Note: the PDK is modified. The flow below ran on IHP SG13G2 with a modified .lib file, in which the cells' delays, pin capacitances and power were randomly rescaled. The results are therefore not those of the original IHP SG13G2. The other PDK files (.lef, .gds, wire RC) are unchanged.

<file path="config.mk">
export PLATFORM = ihp-sg13g2
export DESIGN_NAME = economy_datapath_p
export DESIGN_NICKNAME = d
export VERILOG_FILES = /design/src/rtl/econ_pkg.sv /design/src/rtl/economy_datapath_p_asset_bank.sv /design/src/rtl/economy_datapath_p.sv
export SDC_FILE = /design/constraint.sdc
export NUM_CORES = 2
export LEC_CHECK = 0
export BUFFER_PORTS_ARGS = -buffer_cell sg13g2_buf_2
export CAP_MARGIN = 20
export CORE_MARGIN = 20
export CORE_UTILIZATION = 35
export CTS_BUF_LIST = sg13g2_buf_8
export DETAILED_ROUTE_END_ITERATION = 6
export HOLD_SLACK_MARGIN = 0.12
export LIB_FILES = /design/modified/sg13g2_stdcell_typ_1p20V_25C.lib
export PLACE_DENSITY = 0.49
export RECOVER_POWER = 50
export SLEW_MARGIN = 20
export SYNTH_ARGS = -nofsm -noshare
export SYNTH_HDL_FRONTEND = slang
export SYNTH_SLANG_ARGS = --single-unit
</file>
<file path="constraint.sdc">
create_clock -name clock -period 6.15 [get_ports clock]
set_input_delay 0.9225 -clock clock [delete_from_list [all_inputs] [get_ports clock]]
set_output_delay 0.9225 -clock clock [all_outputs]
set_load 0.01 [all_outputs]
</file>
<file path="src/rtl/econ_pkg.sv">
// Shared economy types, base asset tables and saturating-arithmetic helper.
package econ_pkg;

  localparam int unsigned CLICK_COST_INIT = 10;

  typedef enum logic {
    IDLE = 1'b0,
    BULK = 1'b1
  } state_e;

  function automatic logic [63:0] base_cost(input logic [2:0] idx);
    case (idx)
      3'd0:    base_cost = 64'd10;
      3'd1:    base_cost = 64'd40;
      3'd2:    base_cost = 64'd250;
      3'd3:    base_cost = 64'd2000;
      3'd4:    base_cost = 64'd10000;
      3'd5:    base_cost = 64'd100000;
      3'd6:    base_cost = 64'd1000000;
      default: base_cost = 64'd10000000;
    endcase
  endfunction

  function automatic logic [63:0] base_rate(input logic [2:0] idx);
    case (idx)
      3'd0:    base_rate = 64'd1;
      3'd1:    base_rate = 64'd5;
      3'd2:    base_rate = 64'd15;
      3'd3:    base_rate = 64'd60;
      3'd4:    base_rate = 64'd800;
      3'd5:    base_rate = 64'd10000;
      3'd6:    base_rate = 64'd50000;
      default: base_rate = 64'd500000;
    endcase
  endfunction

  // a + b clamped to the all-ones value of a w-bit register
  function automatic logic [63:0] sat_add(input logic [63:0] a, input logic [63:0] b,
                                          input int unsigned w);
    logic [64:0] sum;
    logic [64:0] lim;
    sum = {1'b0, a} + {1'b0, b};
    lim = (65'(1) << w) - 65'(1);
    if (sum > lim) sat_add = lim[63:0];
    else           sat_add = sum[63:0];
  endfunction

endpackage

</file>
<file path="src/rtl/economy_datapath_p_asset_bank.sv">
// Per-asset cost and owned-count register file with escalating cost on purchase.
module asset_bank
  import econ_pkg::*;
#(
  parameter int unsigned NUM_ASSETS = 8,
  parameter int unsigned COST_W     = 32,
  parameter int unsigned COUNT_W    = 8,
  parameter int unsigned COST_SHIFT = 3
) (
  input  logic               clock,
  input  logic               reset,
  input  logic               wr_en,
  input  logic [2:0]         idx,
  output logic [COST_W-1:0]  cost,
  output logic [COUNT_W-1:0] count
);

  logic [COST_W-1:0]  cost_q  [NUM_ASSETS];
  logic [COST_W-1:0]  cost_d  [NUM_ASSETS];
  logic [COUNT_W-1:0] count_q [NUM_ASSETS];
  logic [COUNT_W-1:0] count_d [NUM_ASSETS];

  always_comb begin
    cost_d  = cost_q;
    count_d = count_q;
    if (wr_en) begin
      cost_d[idx]  = COST_W'(sat_add(sat_add(64'(cost_q[idx]), 64'(cost_q[idx] >> COST_SHIFT), COST_W),
                                     64'd1, COST_W));
      count_d[idx] = COUNT_W'(sat_add(64'(count_q[idx]), 64'd1, COUNT_W));
    end
  end

  always_ff @(posedge clock) begin
    if (reset) begin
      for (int i = 0; i < NUM_ASSETS; i++) begin
        cost_q[i]  <= COST_W'(base_cost(3'(i)));
        count_q[i] <= '0;
      end
    end else begin
      cost_q  <= cost_d;
      count_q <= count_d;
    end
  end

  assign cost  = cost_q[idx];
  assign count = count_q[idx];

endmodule

</file>
<file path="src/rtl/economy_datapath_p.sv">
// Game economy datapath: money, income, click yield, asset purchases and bulk buy FSM.
module economy_datapath_p
  import econ_pkg::*;
#(
  parameter int unsigned NUM_ASSETS  = 8,
  parameter int unsigned MONEY_W     = 40,
  parameter int unsigned RATE_W      = 30,
  parameter int unsigned COST_W      = 32,
  parameter int unsigned COUNT_W     = 8,
  parameter int unsigned START_MONEY = 10,
  parameter int unsigned COST_SHIFT  = 3
) (
  input  logic               clock,
  input  logic               reset,
  input  logic               key_release,
  input  logic               pulse,
  input  logic               click,
  input  logic               buy,
  input  logic               buy_max,
  input  logic               cancel,
  input  logic               upgrade_click,
  input  logic               select_valid,
  input  logic [2:0]         select_idx,
  output logic [MONEY_W-1:0] money,
  output logic [RATE_W-1:0]  rate,
  output logic [RATE_W-1:0]  click_rate,
  output logic [2:0]         selected_asset,
  output logic [COST_W-1:0]  selected_cost,
  output logic [COUNT_W-1:0] selected_count,
  output logic               busy,
  output logic               bought
);

  logic [MONEY_W-1:0] money_q, money_d;
  logic [RATE_W-1:0]  rate_q, rate_d;
  logic [RATE_W-1:0]  click_rate_q, click_rate_d;
  logic [COST_W-1:0]  click_cost_q, click_cost_d;
  logic [2:0]         sel_q, sel_d;
  state_e             state_q, state_d;
  logic               busy_q, busy_d;
  logic               bought_q, bought_d;

  logic               commit;
  logic               upg;
  logic               afford;
  logic [63:0]        spend;
  logic [63:0]        add;
  logic [COST_W-1:0]  bank_cost;
  logic [COUNT_W-1:0] bank_count;

  asset_bank #(
    .NUM_ASSETS (NUM_ASSETS),
    .COST_W     (COST_W),
    .COUNT_W    (COUNT_W),
    .COST_SHIFT (COST_SHIFT)
  ) u_bank (
    .clock (clock),
    .reset (reset),
    .wr_en (commit),
    .idx   (sel_q),
    .cost  (bank_cost),
    .count (bank_count)
  );

  always_comb begin
    money_d      = money_q;
    rate_d       = rate_q;
    click_rate_d = click_rate_q;
    click_cost_d = click_cost_q;
    sel_d        = sel_q;
    state_d      = state_q;
    busy_d       = busy_q;
    bought_d     = 1'b0;
    commit       = 1'b0;
    upg          = 1'b0;
    spend        = 64'd0;
    add          = 64'd0;
    afford       = (64'(money_q) >= 64'(bank_cost)) && (bank_count != '1);

    if (!key_release) begin
      case (state_q)
        IDLE: begin
          if (buy) begin
            commit = afford;
          end else if (buy_max) begin
            if (afford) begin
              commit  = 1'b1;
              state_d = BULK;
            end
          end else if (upgrade_click && (64'(money_q) >= 64'(click_cost_q))) begin
            upg = 1'b1;
          end
          if (select_valid && (32'(select_idx) < NUM_ASSETS)) sel_d = select_idx;
        end
        BULK: begin
          if (afford && !cancel) commit = 1'b1;
          else                   state_d = IDLE;
        end
        default: state_d = IDLE;
      endcase

      // Spend first, then income; afford guarantees the difference is non-negative
      if (commit)   spend = 64'(bank_cost);
      else if (upg) spend = 64'(click_cost_q);
      add     = (click ? 64'(click_rate_q) : 64'd0) + (pulse ? 64'(rate_q) : 64'd0);
      money_d = MONEY_W'(sat_add(64'(money_q) - spend, add, MONEY_W));

      if (commit) begin
        rate_d   = RATE_W'(sat_add(64'(rate_q), base_rate(sel_q), RATE_W));
        bought_d = 1'b1;
      end
      if (upg) begin
        click_rate_d = RATE_W'(sat_add(64'(click_rate_q), 64'(click_rate_q), RATE_W));
        click_cost_d = COST_W'(sat_add(64'(click_cost_q), 64'(click_cost_q), COST_W));
      end
      busy_d = (state_d == BULK);
    end
  end

  always_ff @(posedge clock) begin
    if (reset) begin
      money_q      <= MONEY_W'(START_MONEY);
      rate_q       <= '0;
      click_rate_q <= RATE_W'(1);
      click_cost_q <= COST_W'(CLICK_COST_INIT);
      sel_q        <= '0;
      state_q      <= IDLE;
      busy_q       <= 1'b0;
      bought_q     <= 1'b0;
    end else begin
      money_q      <= money_d;
      rate_q       <= rate_d;
      click_rate_q <= click_rate_d;
      click_cost_q <= click_cost_d;
      sel_q        <= sel_d;
      state_q      <= state_d;
      busy_q       <= busy_d;
      bought_q     <= bought_d;
    end
  end

  assign money          = money_q;
  assign rate           = rate_q;
  assign click_rate     = click_rate_q;
  assign selected_asset = sel_q;
  assign selected_cost  = bank_cost;
  assign selected_count = bank_count;
  assign busy           = busy_q;
  assign bought         = bought_q;

endmodule

</file>
<file path="ihp-sg13g2_excerpts/config.mk">
# Excerpt of ihp-sg13g2/config.mk
# A value set with ?= is a default, which the design's own settings replace.
export DONT_USE_CELLS += \
sg13g2_lgcp_1 \
sg13g2_sighold \
sg13g2_slgcp_1 \
sg13g2_dfrbp_2
export IO_PLACER_V ?= Metal2
export IO_PLACER_H ?= Metal3
export CORE_MARGIN ?= 17.5
export PLACE_DENSITY ?= 0.65
export MIN_ROUTING_LAYER    ?= Metal2
export MAX_ROUTING_LAYER    ?= Metal5
</file>
<file path="ihp-sg13g2_excerpts/tech.lef">
# Excerpt of ihp-sg13g2/lef/sg13g2_tech.lef
LAYER Metal1
  TYPE ROUTING ;
  DIRECTION HORIZONTAL ;
  PITCH 0.42 ;
  WIDTH 0.16 ;
END Metal1
LAYER Metal2
  TYPE ROUTING ;
  DIRECTION VERTICAL ;
  PITCH 0.48 ;
  WIDTH 0.20 ;
END Metal2
LAYER Metal3
  TYPE ROUTING ;
  DIRECTION HORIZONTAL ;
  PITCH 0.42 ;
  WIDTH 0.20 ;
END Metal3
LAYER Metal4
  TYPE ROUTING ;
  DIRECTION VERTICAL ;
  PITCH 0.48 ;
  WIDTH 0.20 ;
END Metal4
LAYER Metal5
  TYPE ROUTING ;
  DIRECTION HORIZONTAL ;
  PITCH 0.42 ;
  WIDTH 0.20 ;
END Metal5
# Excerpt of ihp-sg13g2/lef/sg13g2_stdcell.lef
SITE CoreSite
  CLASS CORE ;
  SIZE 0.48 BY 3.78 ;
END CoreSite
</file>
<file path="ihp-sg13g2_excerpts/setRC.tcl">
# Excerpt of ihp-sg13g2/setRC.tcl
# Resistance in kohm and capacitance in pF, per um of wire. Final timing uses extracted values instead.
set_layer_rc -layer Metal2 -resistance 2.53519E-03 -capacitance 1.69121E-04
set_layer_rc -layer Metal3 -resistance 1.54329E-03 -capacitance 1.82832E-04
set_layer_rc -layer Metal4 -resistance 6.31424E-04 -capacitance 1.66454E-04
set_layer_rc -layer Metal5 -resistance 6.84051E-04 -capacitance 8.57431E-05
set_wire_rc -signal -resistance 2.07259E-03 -capacitance 1.73072E-04
set_wire_rc -clock -resistance 2.48603E-03 -capacitance 1.44812E-04
</file>
<file path="ihp-sg13g2_excerpts/modified/cells.lib">
/* Modified .lib (not the original IHP SG13G2 values) */
/* Excerpt of the modified library that the flow read. Cells: for some kinds of gate, the type with
   the most total area after synthesis. Some cells of the worst setup path after layout are
   included. Delay tables are given for some arcs of that path, cut to the rows and columns near its
   slews and loads. Where several tables fit an arc's edges, the slowest sets its delay; tables that
   set no delay on this path are left out. Further tables are examples, with their first few index
   points only. Other cells, attributes and tables are omitted. */
/* /design/modified/sg13g2_stdcell_typ_1p20V_25C.lib (modified) */
library (sg13g2_stdcell_typ_1p20V_25C) {
  delay_model : table_lookup;
  capacitive_load_unit (1,pf);
  leakage_power_unit : "1pW";
  time_unit : "1ns";
  voltage_unit : "1V";
  nom_voltage : 1.2;
  power_lut_template (POWER_7x7ds1) {
    variable_1 : input_transition_time;
    variable_2 : total_output_net_capacitance;
  }
  lu_table_template (TIMING_DELAY_7x7ds1) {
    variable_1 : input_net_transition;
    variable_2 : total_output_net_capacitance;
  }
  power_lut_template (passive_POWER_7x1ds1) {
    variable_1 : input_transition_time;
  }
  cell (sg13g2_a21oi_1) {
    area : 9.072;
    cell_leakage_power : 64.1071;
    pin (Y) {
      direction : "output";
      function : "!((A1*A2)+B1)";
      max_capacitance : 0.3;
    }
    pin (A1) {
      direction : "input";
      capacitance : 0.00268239;
      rise_capacitance : 0.00265747;
      fall_capacitance : 0.00270731;
    }
    pin (A2) {
      direction : "input";
      capacitance : 0.00271405;
      rise_capacitance : 0.00275528;
      fall_capacitance : 0.00267281;
    }
    pin (B1) {
      direction : "input";
      capacitance : 0.00256168;
      rise_capacitance : 0.00262443;
      fall_capacitance : 0.00249893;
    }
  }
  cell (sg13g2_a221oi_1) {
    area : 14.5152;
    pin (Y) {
      direction : "output";
      function : "!((A1*A2)+(B1*B2)+C1)";
      max_capacitance : 0.3;
      timing () {
        related_pin : "B2";
        timing_sense : negative_unate;
        timing_type : combinational;
        when : "(A1 * !A2 * B1 * !C1)";
        cell_rise (TIMING_DELAY_7x7ds1) {
          index_1 ("0.0186, 0.0966");
          index_2 ("0.001, 0.0234, 0.039");
          values ( \
            "0.166371, 0.475695, 0.688437", \
            "0.211214, 0.523265, 0.736523" \
          );
        }
      }
    }
    pin (A1) {
      direction : "input";
      capacitance : 0.00264023;
      rise_capacitance : 0.00261771;
      fall_capacitance : 0.00266275;
    }
    pin (A2) {
      direction : "input";
      capacitance : 0.0026722;
      rise_capacitance : 0.00271518;
      fall_capacitance : 0.00262923;
    }
    pin (B1) {
      direction : "input";
      capacitance : 0.00260283;
      rise_capacitance : 0.00259543;
      fall_capacitance : 0.00261024;
    }
    pin (B2) {
      direction : "input";
      capacitance : 0.00268833;
      rise_capacitance : 0.00274587;
      fall_capacitance : 0.00263079;
    }
    pin (C1) {
      direction : "input";
      capacitance : 0.00254175;
      rise_capacitance : 0.0026107;
      fall_capacitance : 0.0024728;
    }
  }
  cell (sg13g2_and2_1) {
    area : 9.072;
    cell_leakage_power : 92.1987;
    pin (X) {
      direction : "output";
      function : "(A*B)";
      max_capacitance : 0.3;
      timing () {
        related_pin : "A";
        timing_sense : positive_unate;
        timing_type : combinational;
        cell_rise (TIMING_DELAY_7x7ds1) {
          index_1 ("0.0186, 0.0966, 0.174");
          index_2 ("0.001, 0.0234");
          values ( \
            "0.0570158, 0.116171", \
            "0.084699, 0.144691", \
            "0.102865, 0.163568" \
          );
        }
      }
    }
    pin (A) {
      direction : "input";
      capacitance : 0.00205947;
      rise_capacitance : 0.00206094;
      fall_capacitance : 0.002058;
    }
    pin (B) {
      direction : "input";
      capacitance : 0.00205426;
      rise_capacitance : 0.0020975;
      fall_capacitance : 0.00201102;
    }
  }
  cell (sg13g2_buf_1) {
    area : 7.2576;
    cell_leakage_power : 67.2934;
    pin (X) {
      direction : "output";
      function : "A";
      max_capacitance : 0.3;
      timing () {
        related_pin : "A";
        timing_sense : positive_unate;
        timing_type : combinational;
        cell_rise (TIMING_DELAY_7x7ds1) {
          index_1 ("0.174, 0.3294, 0.6408");
          index_2 ("0.001, 0.0234, 0.039");
          values ( \
            "0.0913334, 0.150286, 0.188622", \
            "0.116959, 0.17838, 0.216644", \
            "0.151409, 0.219127, 0.257063" \
          );
        }
      }
    }
    pin (A) {
      direction : "input";
      capacitance : 0.00151647;
      rise_capacitance : 0.00153613;
      fall_capacitance : 0.00149681;
    }
  }
  cell (sg13g2_dfrbpq_1) {
    area : 48.9888;
    cell_leakage_power : 301.204;
    pin (Q) {
      direction : "output";
      function : "IQ";
      max_capacitance : 0.3;
    }
    pin (CLK) {
      direction : "input";
      capacitance : 0.00191108;
      rise_capacitance : 0.00204885;
      fall_capacitance : 0.00175034;
      internal_power () {
        rise_power (passive_POWER_7x1ds1) {
          index_1 ("0.0186, 0.0966, 0.174");
          values ( \
            "0.0175644, 0.0169502, 0.0169922" \
          );
        }
      }
    }
    pin (D) {
      direction : "input";
      capacitance : 0.000979538;
      rise_capacitance : 0.000972576;
      fall_capacitance : 0.000986507;
    }
    pin (RESET_B) {
      direction : "input";
      capacitance : 0.0035098;
      rise_capacitance : 0.00351665;
      fall_capacitance : 0.00350408;
    }
    ff (IQ,IQN) {
      clear : "RESET_B'";
      clocked_on : "CLK";
      next_state : "D";
    }
  }
  cell (sg13g2_dfrbpq_2) {
    area : 50.8032;
    pin (Q) {
      direction : "output";
      function : "IQ";
      max_capacitance : 0.6;
      timing () {
        related_pin : "CLK";
        timing_sense : non_unate;
        timing_type : rising_edge;
        cell_rise (TIMING_DELAY_7x7ds1) {
          index_1 ("0.0186, 0.0966");
          index_2 ("0.001, 0.0468");
          values ( \
            "0.244519, 0.349298", \
            "0.299341, 0.404106" \
          );
        }
      }
    }
    pin (CLK) {
      direction : "input";
      capacitance : 0.00191755;
      rise_capacitance : 0.00205556;
      fall_capacitance : 0.00175654;
    }
    pin (D) {
      direction : "input";
      capacitance : 0.000982063;
      rise_capacitance : 0.000975198;
      fall_capacitance : 0.000988936;
    }
    pin (RESET_B) {
      direction : "input";
      capacitance : 0.0035402;
      rise_capacitance : 0.00354735;
      fall_capacitance : 0.00353424;
    }
    ff (IQ,IQN) {
      clear : "RESET_B'";
      clocked_on : "CLK";
      next_state : "D";
    }
  }
  cell (sg13g2_inv_1) {
    area : 5.4432;
    cell_leakage_power : 41.5821;
    pin (Y) {
      direction : "output";
      function : "!(A)";
      max_capacitance : 0.3;
      timing () {
        related_pin : "A";
        timing_sense : negative_unate;
        timing_type : combinational;
        cell_rise (TIMING_DELAY_7x7ds1) {
          index_1 ("0.0186, 0.0966, 0.174");
          index_2 ("0.001, 0.0234, 0.039");
          values ( \
            "0.0195365, 0.0806521, 0.12173", \
            "0.0378417, 0.12101, 0.163725", \
            "0.0469863, 0.152978, 0.200675" \
          );
        }
      }
    }
    pin (A) {
      direction : "input";
      capacitance : 0.00215059;
      rise_capacitance : 0.0021894;
      fall_capacitance : 0.00211178;
    }
  }
  cell (sg13g2_mux2_1) {
    area : 18.144;
    cell_leakage_power : 167.511;
    pin (X) {
      direction : "output";
      function : "(!S*A0)+(S*A1)";
      max_capacitance : 0.3;
    }
    pin (A0) {
      direction : "input";
      capacitance : 0.00225225;
      rise_capacitance : 0.00228664;
      fall_capacitance : 0.00221784;
    }
    pin (A1) {
      direction : "input";
      capacitance : 0.00233653;
      rise_capacitance : 0.00237079;
      fall_capacitance : 0.00230228;
    }
    pin (S) {
      direction : "input";
      capacitance : 0.00409075;
      rise_capacitance : 0.00412824;
      fall_capacitance : 0.00405326;
    }
  }
  cell (sg13g2_mux4_1) {
    area : 38.1024;
    pin (X) {
      direction : "output";
      function : "(A0*(!S0*!S1))+(A1*(S0*!S1))+(A2*(!S0*S1))+(A3*(S0*S1))";
      max_capacitance : 0.3;
      timing () {
        related_pin : "A3";
        timing_sense : positive_unate;
        timing_type : combinational;
        cell_fall (TIMING_DELAY_7x7ds1) {
          index_1 ("0.0186, 0.0966");
          index_2 ("0.001, 0.0234");
          values ( \
            "0.144183, 0.212176", \
            "0.169872, 0.237747" \
          );
        }
      }
    }
    pin (A0) {
      direction : "input";
      capacitance : 0.00225374;
      rise_capacitance : 0.00228896;
      fall_capacitance : 0.00221853;
    }
    pin (A1) {
      direction : "input";
      capacitance : 0.00223539;
      rise_capacitance : 0.00226845;
      fall_capacitance : 0.00220234;
    }
    pin (A2) {
      direction : "input";
      capacitance : 0.00225265;
      rise_capacitance : 0.00228647;
      fall_capacitance : 0.00221883;
    }
    pin (A3) {
      direction : "input";
      capacitance : 0.00230268;
      rise_capacitance : 0.00233555;
      fall_capacitance : 0.0022698;
    }
    pin (S0) {
      direction : "input";
      capacitance : 0.00668151;
      rise_capacitance : 0.00796283;
      fall_capacitance : 0.00540019;
    }
    pin (S1) {
      direction : "input";
      capacitance : 0.00406462;
      rise_capacitance : 0.00410937;
      fall_capacitance : 0.00401987;
    }
  }
  cell (sg13g2_nand2_1) {
    area : 7.2576;
    cell_leakage_power : 54.4346;
    pin (Y) {
      direction : "output";
      function : "!(A*B)";
      max_capacitance : 0.3;
      timing () {
        related_pin : "B";
        timing_sense : negative_unate;
        timing_type : combinational;
        cell_fall (TIMING_DELAY_7x7ds1) {
          index_1 ("0.0966, 0.174");
          index_2 ("0.001, 0.0234");
          values ( \
            "0.0507402, 0.140301", \
            "0.0628755, 0.166905" \
          );
        }
      }
    }
    pin (A) {
      direction : "input";
      capacitance : 0.00277049;
      rise_capacitance : 0.00281053;
      fall_capacitance : 0.00273045;
    }
    pin (B) {
      direction : "input";
      capacitance : 0.002859;
      rise_capacitance : 0.00297219;
      fall_capacitance : 0.00274579;
    }
  }
  cell (sg13g2_nor2_1) {
    area : 7.2576;
    cell_leakage_power : 74.6312;
    pin (Y) {
      direction : "output";
      function : "!(A+B)";
      max_capacitance : 0.3;
      timing () {
        related_pin : "A";
        timing_sense : negative_unate;
        timing_type : combinational;
        cell_rise (TIMING_DELAY_7x7ds1) {
          index_1 ("0.0186, 0.0966");
          index_2 ("0.001, 0.0234, 0.039");
          values ( \
            "0.0360752, 0.148709, 0.225919", \
            "0.0564251, 0.175474, 0.252944" \
          );
        }
      }
      internal_power () {
        related_pin : "B";
        rise_power (POWER_7x7ds1) {
          index_1 ("0.0186, 0.0966");
          index_2 ("0.001, 0.0234, 0.039");
          values ( \
            "0.00373583, 0.00443458, 0.00443877", \
            "0.00359632, 0.00401096, 0.00407036" \
          );
        }
      }
    }
    pin (A) {
      direction : "input";
      capacitance : 0.00240214;
      rise_capacitance : 0.00237962;
      fall_capacitance : 0.00242465;
    }
    pin (B) {
      direction : "input";
      capacitance : 0.00230606;
      rise_capacitance : 0.00236429;
      fall_capacitance : 0.00224782;
    }
  }
  cell (sg13g2_o21ai_1) {
    area : 9.072;
    cell_leakage_power : 82.316;
    pin (Y) {
      direction : "output";
      function : "!((A1+A2)*B1)";
      max_capacitance : 0.3;
      timing () {
        related_pin : "A2";
        timing_sense : negative_unate;
        timing_type : combinational;
        cell_rise (TIMING_DELAY_7x7ds1) {
          index_1 ("0.0186, 0.0966, 0.174, 0.3294");
          index_2 ("0.001, 0.0234, 0.039");
          values ( \
            "0.0888954, 0.328873, 0.492079", \
            "0.133604, 0.383028, 0.546768", \
            "0.164984, 0.435928, 0.600335", \
            "0.210256, 0.534268, 0.708363" \
          );
        }
      }
      internal_power () {
        related_pin : "B1";
        rise_power (POWER_7x7ds1) {
          index_1 ("0.0186, 0.0966");
          index_2 ("0.001, 0.0234");
          values ( \
            "0.00212315, 0.002767", \
            "0.00193088, 0.00247109" \
          );
        }
      }
    }
    pin (A1) {
      direction : "input";
      capacitance : 0.00252866;
      rise_capacitance : 0.00259813;
      fall_capacitance : 0.00245919;
    }
    pin (A2) {
      direction : "input";
      capacitance : 0.00250545;
      rise_capacitance : 0.00264566;
      fall_capacitance : 0.00236525;
    }
    pin (B1) {
      direction : "input";
      capacitance : 0.00240722;
      rise_capacitance : 0.00247472;
      fall_capacitance : 0.00233973;
    }
  }
  cell (sg13g2_or2_1) {
    area : 9.072;
    cell_leakage_power : 80.4265;
    pin (X) {
      direction : "output";
      function : "(A+B)";
      max_capacitance : 0.3;
      timing () {
        related_pin : "A";
        timing_sense : positive_unate;
        timing_type : combinational;
        cell_rise (TIMING_DELAY_7x7ds1) {
          index_1 ("0.0186, 0.0966, 0.174");
          index_2 ("0.001, 0.0234");
          values ( \
            "0.0462207, 0.10032", \
            "0.0766949, 0.131223", \
            "0.0963475, 0.151588" \
          );
        }
      }
    }
    pin (A) {
      direction : "input";
      capacitance : 0.00187625;
      rise_capacitance : 0.00186907;
      fall_capacitance : 0.00188342;
    }
    pin (B) {
      direction : "input";
      capacitance : 0.00174581;
      rise_capacitance : 0.00178521;
      fall_capacitance : 0.00170641;
    }
  }
  cell (sg13g2_tiehi) {
    area : 7.2576;
    cell_leakage_power : 50.5175;
    pin (L_HI) {
      direction : "output";
      function : "1";
    }
  }
  cell (sg13g2_xnor2_1) {
    area : 14.5152;
    cell_leakage_power : 116.86;
    pin (Y) {
      direction : "output";
      function : "!(A^B)";
      max_capacitance : 0.3;
      timing () {
        related_pin : "B";
        timing_sense : positive_unate;
        timing_type : combinational;
        when : "A";
        cell_fall (TIMING_DELAY_7x7ds1) {
          index_1 ("0.0186, 0.0966");
          index_2 ("0.001, 0.0234");
          values ( \
            "0.0827309, 0.187668", \
            "0.119552, 0.227264" \
          );
        }
      }
    }
    pin (A) {
      direction : "input";
      capacitance : 0.00410391;
      rise_capacitance : 0.00412814;
      fall_capacitance : 0.00407968;
    }
    pin (B) {
      direction : "input";
      capacitance : 0.00371447;
      rise_capacitance : 0.00373002;
      fall_capacitance : 0.00369892;
    }
  }
}
</file>
# results with the modified .lib
# After elaboration in Yosys (flattened, before gate mapping)
# Cells that the tools add are included.
# word_totals
ff_bits,457
elab_cells,108
# op_classes
addsub,9
bitwise_logic,3
n_eq_ne,7
order_cmp,11
reduce_logical,10
n_mux,45
# ops
operator,n
$mux W64,5
$bwmux W256,1
$mux W32,8
$pmux W19 S7,1
$gt A65 B32 Y1 const B,2
$mux W30,4
$bmux W32 S3,1
$demux W32 S3,1
$ge A40 B32 Y1,2
$add A30 B64 Y65,1
$add A64 B1 Y65 const B,1
$add A64 B31 Y65,1
$gt A65 B30 Y1 const B,1
$gt A65 B40 Y1 const B,1
$bwmux W64,1
$sub A40 B64 Y64,1
$add A30 B30 Y31,2
$mux W40,1
$mux W8,5
$add A32 B29 Y33,1
$add A32 B32 Y33,1
$gt A33 B32 Y1 const B,1
$gt A31 B30 Y1 const B,1
$bmux W8 S3,1
other kinds (19),40

# Longest topological paths before layout
# logic_depth
word_depth,18
ltp_mapped,50
depth_no_buf,29

# Hierarchy
# A second synthesis with hierarchy kept.
# hier_totals
hier_cells,4787
hier_area_um2,65796.6
# modules_own_cells
mod,cells_per_inst,area_each_um2,instances
asset_bank,2256,36174.8,1
economy_datapath_p,2531,29621.8,1

# Least setup slack after synthesis
# Ideal clock, no wire load.
# synth_path
path_kind,flip-flop to flip-flop
start,reg sel_q[0] (netlist: selected_asset[0])
end,reg money_q[34] (netlist: money[34])
n_path_buf,16
t_required_ns,5.929
arrival_time_ns,5.308
setup_ns,0.221
path_stages_with_launch,45
path_slack_ns,0.622
cell_sequence,dfrbpq_1 > buf_8 > nor2b_1 > buf_4 > and2_1 > buf_2 > a221oi_1 > buf_4 > a22oi_1 > a21oi_1 > a221oi_1 > a21oi_2 > a21o_1 > buf_8 > buf_16 > o21ai_1 > buf_4 > and2_1 > (+9 left out) > buf_2 > a21o_1 > o21ai_1 > buf_2 > a21oi_2 > xnor2_1 > buf_4 > mux2_1 > a221oi_1 > inv_2 > a221oi_1 > nand4_1 > buf_4 > and2_1 > buf_4 > nor3_2 > o21ai_1 > a221oi_1
# synth_between
elab_chain_len,17
elab_cells_between_ends,23
cone_classes,add/sub: 2; order compare: 2; eq/ne: 1; mux: 15; bitwise: 1; reduce/logical: 2
# synth_lines
item,line_no,source
start: declaration,economy_datapath_p.sv:38,"logic [2:0] sel_q, sel_d;"
start signal: assignment,economy_datapath_p.sv:135,sel_q <= sel_d;
$not A3 Y4 (implied by the code) *,"economy_datapath_p_asset_bank.sv:45, economy_datapath_p_asset_bank.sv:46",
$bmux W32 S3 or $bmux W8 S3 (tied branches),"economy_datapath_p_asset_bank.sv:45, economy_datapath_p_asset_bank.sv:46",
$mux W32 (implied by the code) or $mux W8 (tied branches) (2 in series),"economy_datapath_p_asset_bank.sv:45, economy_datapath_p_asset_bank.sv:46",
$ge A40 B32 Y1 or $ne A8 B8 Y1 (tied branches),economy_datapath_p.sv:78,afford = (64'(money_q) >= 64'(bank_cost)) && (bank_count != '1);
$logic_and A1 B1 Y1,economy_datapath_p.sv:78,
$mux W1,economy_datapath_p.sv:86,if (afford) begin
$mux W1,economy_datapath_p.sv:85,end else if (buy_max) begin
$mux W1,economy_datapath_p.sv:83,if (buy) begin
$pmux W1 S2,economy_datapath_p.sv:81,case (state_q)
$mux W1,economy_datapath_p.sv:80,if (!key_release) begin
$mux W32 *,economy_datapath_p.sv:103,if (commit) spend = 64'(bank_cost);
$mux W64 *,economy_datapath_p.sv:80,
$sub A40 B64 Y64 *,economy_datapath_p.sv:106,"money_d = MONEY_W'(sat_add(64'(money_q) - spend, add, MONEY_W));"
$add A64 B31 Y65 *,econ_pkg.sv:42,"sum = {1'b0, a} + {1'b0, b};"
$gt A65 B40 Y1,econ_pkg.sv:44,if (sum > lim) sat_add = lim[63:0];
$mux W40 *,econ_pkg.sv:44,
end signal: assignment,economy_datapath_p.sv:122,money_q <= MONEY_W'(START_MONEY);
end signal: assignment,economy_datapath_p.sv:131,money_q <= money_d;
end: declaration,economy_datapath_p.sv:34,"logic [MONEY_W-1:0] money_q, money_d;"
# Every way passes the cells marked *; elsewhere a longest branch is shown, timed or not. The select of a mux whose other input is x is not followed.
# A chain may end at the register's enable or synchronous reset.

# Final worst setup path
# layout_path
start,reg sel_q[2] (netlist: selected_asset[2])
end,reg money_q[25] (netlist: money[25])
# Same word-level chain as after synthesis.

# Cells and area after synthesis, for the excerpt's cell types
# synth_cells_by_type
lib_cell,n,total_area_um2
dfrbpq_1,457,22387.9
nor2_1,630,4572.3
o21ai_1,489,4436.2
buf_1,512,3715.9
a21oi_1,368,3338.5
xnor2_1,215,3120.8
nand2_1,317,2300.7
mux2_1,89,1614.8
a221oi_1,95,1378.9
and2_1,125,1134.0
mux4_1,27,1028.8
or2_1,85,771.1
inv_1,118,642.3
tiehi,1,7.3
types not in the excerpt (24),1159,12923.2
total,4687,63372.6

# Slew, load and delay along the final worst setup path
# Loads are pin plus wire capacitance. Wire resistance can move a delay away from a plain table lookup.
# layout_launch
path_kind,flip-flop to flip-flop
launch_clk_at_ns,0.2977
# layout_path_arcs
lib_cell,pins,edges,wire_delay_in_ns,input_transition_ns,fanout,load_cap_pF,arc_delay_ns
dfrbpq_2,CLK to Q,rise to rise,0.0000,0.0260,2,0.0108,0.2721
buf_8,A to X,rise to rise,0.0001,0.0527,4,0.0448,0.0782
buf_16,A to X,rise to rise,0.0023,0.0316,6,0.0276,0.0593
mux2_1,S to X,rise to fall,0.0006,0.0187,1,0.0030,0.1214
mux4_1,A3 to X,fall to fall,0.0000,0.0298,1,0.0180,0.1992
a221oi_1,C1 to Y,fall to rise,0.0006,0.0732,1,0.0170,0.3124
buf_4,A to X,rise to rise,0.0005,0.4156,2,0.0331,0.2054
a22oi_1,A2 to Y,rise to fall,0.0018,0.0555,1,0.0035,0.1140
a21oi_1,B1 to Y,fall to rise,0.0000,0.1504,1,0.0044,0.1652
a221oi_1,B2 to Y,rise to fall,0.0000,0.1285,1,0.0144,0.2367
a21oi_2,A2 to Y,fall to rise,0.0003,0.2613,2,0.0071,0.1992
a21o_1,B1 to X,rise to rise,0.0001,0.1229,3,0.0101,0.1890
(+19 left out),-,-,-,-,-,-,-
o21ai_1,B1 to Y,fall to rise,0.0000,0.0221,1,0.0041,0.0578
nand3_1,B to Y,rise to fall,0.0000,0.1375,1,0.0201,0.1847
buf_2,A to X,fall to fall,0.0007,0.1671,3,0.0157,0.1228
buf_2,A to X,fall to fall,0.0003,0.0356,2,0.0089,0.0701
a221oi_1,B2 to Y,fall to rise,0.0001,0.0237,1,0.0040,0.2106
buf_1,A to X,rise to rise,0.0000,0.1826,2,0.0068,0.1079
a22oi_1,A1 to Y,rise to fall,0.0001,0.0368,2,0.0071,0.1213
o21ai_1,A1 to Y,fall to rise,0.0001,0.1136,1,0.0042,0.1865
nand2_1,B to Y,rise to fall,0.0000,0.1300,1,0.0046,0.0712
xnor2_1,B to Y,fall to fall,0.0000,0.0418,1,0.0108,0.1396
o21ai_1,A2 to Y,fall to rise,0.0002,0.0977,1,0.0037,0.1645
a21oi_1,A2 to Y,rise to fall,0.0000,0.1280,1,0.0032,0.1409
# layout_path_end
arrival_time_ns,6.6492
t_required_ns,6.2504
path_slack_ns,-0.3988

# results with the modified .lib
==> results by group <==
Status
  • Run status: complete, but fails checks
  • Failing checks: max-fanout violations, negative setup slack

Drt
  • Wirelength, routed: about 190,000 µm
  • Post-route DRC violation count: 0
  • DR vias/cell: approximately 6.1
  • Max Used Layer: Metal5
  • Routed len/inst: 31.9 µm
  • WL Metal4: between 9000 and 10,000 µm
  • Routed wl Metal3: between 80,000 and 90,000 µm
  • Router iterations before antenna repair: 5
  • Metal2 wire length: between 90,000 and 100,000 µm
  • Iter 0 DRT Violations: 2,139
  • ANT nets after route: 0
  • Detailed-route via count: between 30,000 and 40,000

STA
  • RSZ-0062 raised after global routing: true
  • Setup tns final: -12.17 ns
  • Final WS setup: -0.399 ns
  • Fin crit period: 6.55 ns
  • Final Hold Vio Count: 0
  • Slew @ Worst Pin: around 0.7 ns
  • Max_slew headroom: just over 70%
  • Clock skew: around 0.020 ns
  • Max Slew Vio Count: 0
  • Fin crit share: 106%
  • Max-fanout violation count: 1
  • Final setup viols: 40
  • Fmax: between 150 and 200 MHz

CTS
  • CTS max path bufs: 3
  • TritonCTS clock tree: built
  • Clock latency at the later pin of the worst-skew pair: between 0.3 and 0.4 ns
  • Clock root cell: buf_8
  • Hold buffers post-CTS: 0
  • TritonCTS Buffers: 80
  • H-tree levels: 4
  • Clock transition at path regs: around 0.030 ns
  • CTS sink count: approximately 460

Place
  • Port Buffers: 157
  • Gpl congestion: 0.484
  • Post-DP HPWL: 152,000 µm

Synth
  • Count of cell types in the netlist: 38
  • Multiplexer share of the synthesized area: 4.17%
  • Synth Register Bits: between 400 and 500
  • Compound-gate portion of the synthesized area: between 10% and 20%
  • Main combinational cell family by area after synthesis: simple AND/OR/NAND/NOR gates
  • Mapped cell area: 0.0634 mm²
  • XOR/XNOR Fraction of Synth Area: 6.46%
  • Syn Inst Count: around 4,700
  • Register area share after synthesis: roughly a third
  • Simple-gate share of the synthesized area: around 25%
  • Yosys warnings: 1
  • Synthesized area per cell: 13.5 µm²
  • Primary FF master, synth: dfrbpq_1

Die
  • Site Rows: 111
  • Core area: roughly 0.18 mm²
  • Num ports: 158
  • Die width: approximately 470 µm
  • Initial Util: a little over a third
  • Tap Cells: 0
  • Die H: around 470 µm
  • Die area: roughly 0.22 mm²

Global route
  • Largest net degree at the start of global routing: 17
  • Vias in the first global route: approximately 35,000
  • First-pass GRT wire length: between 200,000 and 300,000 µm
  • Initial antenna violation count: 1
  • Total track usage: 10.9%
  • GR Overflow Total: 0

Layout
  • ANT cells: 0
  • Share of cells above drive strength 1: under 10%
  • FILL cells: around 12,000
  • Nets: between 5,000 and 6,000
  • Area growth from synthesis to layout: 16.3%

Power
  • Max VDD drop: around 11 mV
  • Pwr dens: approximately 250 mW/mm²
  • Tot Pwr: between 15 and 20 mW
  • Leakage: ~5700 nW

Worst setup path
  • CP Launch Type: flop
  • CP Class: reg2reg
  • Crit path max fanout: 6
  • Req. time, crit path: 6.25 ns
  • Slowest Stage Delay on Critical Path: 0.56 ns
  • Worst setup EP type: flop
  • CP arrival: about 6.7 ns
  • Worst R2R Path Depth: 42
  • Worst path slowest cell: a221oi_1

Flow run
  • MaxCap Viol Count: 0

Worst hold path
  • Cells on Worst Hold Path: 2
  • Hold/Removal Path Class: reg2reg
[worst max-delay path: cells and delay by family (launching register included)]
kind	cells	cell delay (ns)
compound gates	19	3.49
buf+inv	14	1.39
simple gates	5	0.56
mux	2	0.32
xor+xnor	2	0.30
flops	1	0.27
[registers in the layout, indices dropped and copies added (netlist names)]
name and count:
u_bank.cost_q 256, u_bank.count_q 64, money 40, click_cost_q 32, click_rate 30, rate 30
selected_asset 3, bought 1, busy 1
[path summary, 6_finish.rpt]
path | startpoint | end | slack (ns)
worst max-delay path | selected_asset[2]$_SDFFE_PP0P_ | money[25]$_SDFFE_PP0N_ | -0.40
worst min-delay path | u_bank.count_q[8]$_SDFFE_PP0P_ | u_bank.count_q[8]$_SDFFE_PP0P_ | 0.38
worst max register to register | selected_asset[2]$_SDFFE_PP0P_ | money[25]$_SDFFE_PP0N_ | -0.40
worst min register to register | u_bank.count_q[8]$_SDFFE_PP0P_ | u_bank.count_q[8]$_SDFFE_PP0P_ | 0.38
[metal layers]
layer / up-vias / GRT usage (%)
Metal1: 18100 / -
Metal2: 17000 / 26.6
Metal3: 1034 / 17.6
Metal4: 10 / 0.434
Metal5: - / 0
[cells in the final DEF, fill, tap and decap left out, types with 4 or more instances in the layout]
| cell type | n |
|---|---|
| nor3_1 | 239 |
| buf_4 | 25 |
| a21o_1 | 57 |
| nand4_1 | 37 |
| nand2b_1 | 70 |
| mux4_1 | 27 |
| or4_1 | 8 |
| xor2_1 | 67 |
| and2_2 | 4 |
| and4_1 | 14 |
| buf_1 | 1041 |
| dfrbpq_1 | 455 |
| a21oi_2 | 52 |
| or3_1 | 22 |
| nor2b_2 | 4 |
| nor2_2 | 11 |
| nor2_1 | 621 |
| o21ai_1 | 489 |
| a21oi_1 | 328 |
| nand3b_1 | 30 |
| buf_2 | 281 |
| inv_1 | 131 |
| nand2_2 | 7 |
| or2_1 | 84 |
| and2_1 | 121 |
| nand2_1 | 310 |
| inv_2 | 21 |
| a22oi_1 | 117 |
| and3_1 | 34 |
| buf_8 | 100 |
| tiehi | 457 |
| nor4_1 | 41 |
| nor3_2 | 12 |
| mux2_1 | 89 |
| nand3_1 | 102 |
| a221oi_1 | 95 |
| nor2b_1 | 77 |
| xnor2_1 | 215 |
[stage by stage]
step / util (%) / hold slack, ns / worst slack [ns] / cells / cell area [µm²]
2_1_floorplan: - / 0.355 / 0.622 / 5143 / 66700
5_1_grt: 41.3 / 0.401 / -0.900 / 5907 / 73700
6_report: 41.3 / 0.384 / -0.399 / 5907 / 73700
3_3_place_gp: 39.1 / 0.369 / -0.605 / 5666 / 69800
4_1_cts: 40.9 / 0.384 / -0.274 / 5862 / 72900
3_5_place_dp: 39.1 / 0.372 / -0.662 / 5666 / 69800
[cells by family (layout without fill, tap and decap cells)]
| group | Yosys count | count (layout) |
|---|---|---|
| buffers and inverters | 839 | 1603 |
| other | 1 | 457 |
| xor gates and xnor gates | 282 | 282 |
| muxes | 116 | 116 |
| and+or+nand+nor | 1854 | 1854 |
| DFF | 457 | 457 |
| AOI/OAI and AO/OA | 1138 | 1138 |
[Yosys cell counts (95+ instances only)]
master	n	share of area (%)
nand3_1	102	1.5
dfrbpq_1	457	35
xnor2_1	215	4.9
nor2_1	630	7.2
inv_1	118	1.0
nor3_1	249	3.6
nand2_1	317	3.6
a21oi_1	368	5.3
o21ai_1	489	7.0
and2_1	125	1.8
a221oi_1	95	2.2
a22oi_1	117	2.0
buf_1	512	5.9
[layout make-up]
cell class | count | area, µm² | share of cell area (%)
multi-input cells | 3390 | 34200 | 46.4
flip-flops and latches | 457 | 22400 | 30.4
repair buffers | 1367 | 11000 | 14.9
tie cells | 457 | 3320 | 4.50
clock buffers | 82 | 1930 | 2.62
inverters | 127 | 717 | 0.973
clock inverters | 27 | 171 | 0.231
[timing repair]
action                     CTS  global route
pin swaps                   70            96
setup endpoints to repair   52           296
gates resized for setup     75           107
setup buffers               95            56
gates cloned                 0             0
[power by group]
part,switching [mW],internal (mW)
sequential,0.208,7.04
clock,0.714,1.19
combinational,4.40,5.19
total,5.32,13.4
Note: power is estimated with default switching activity, not from simulation.
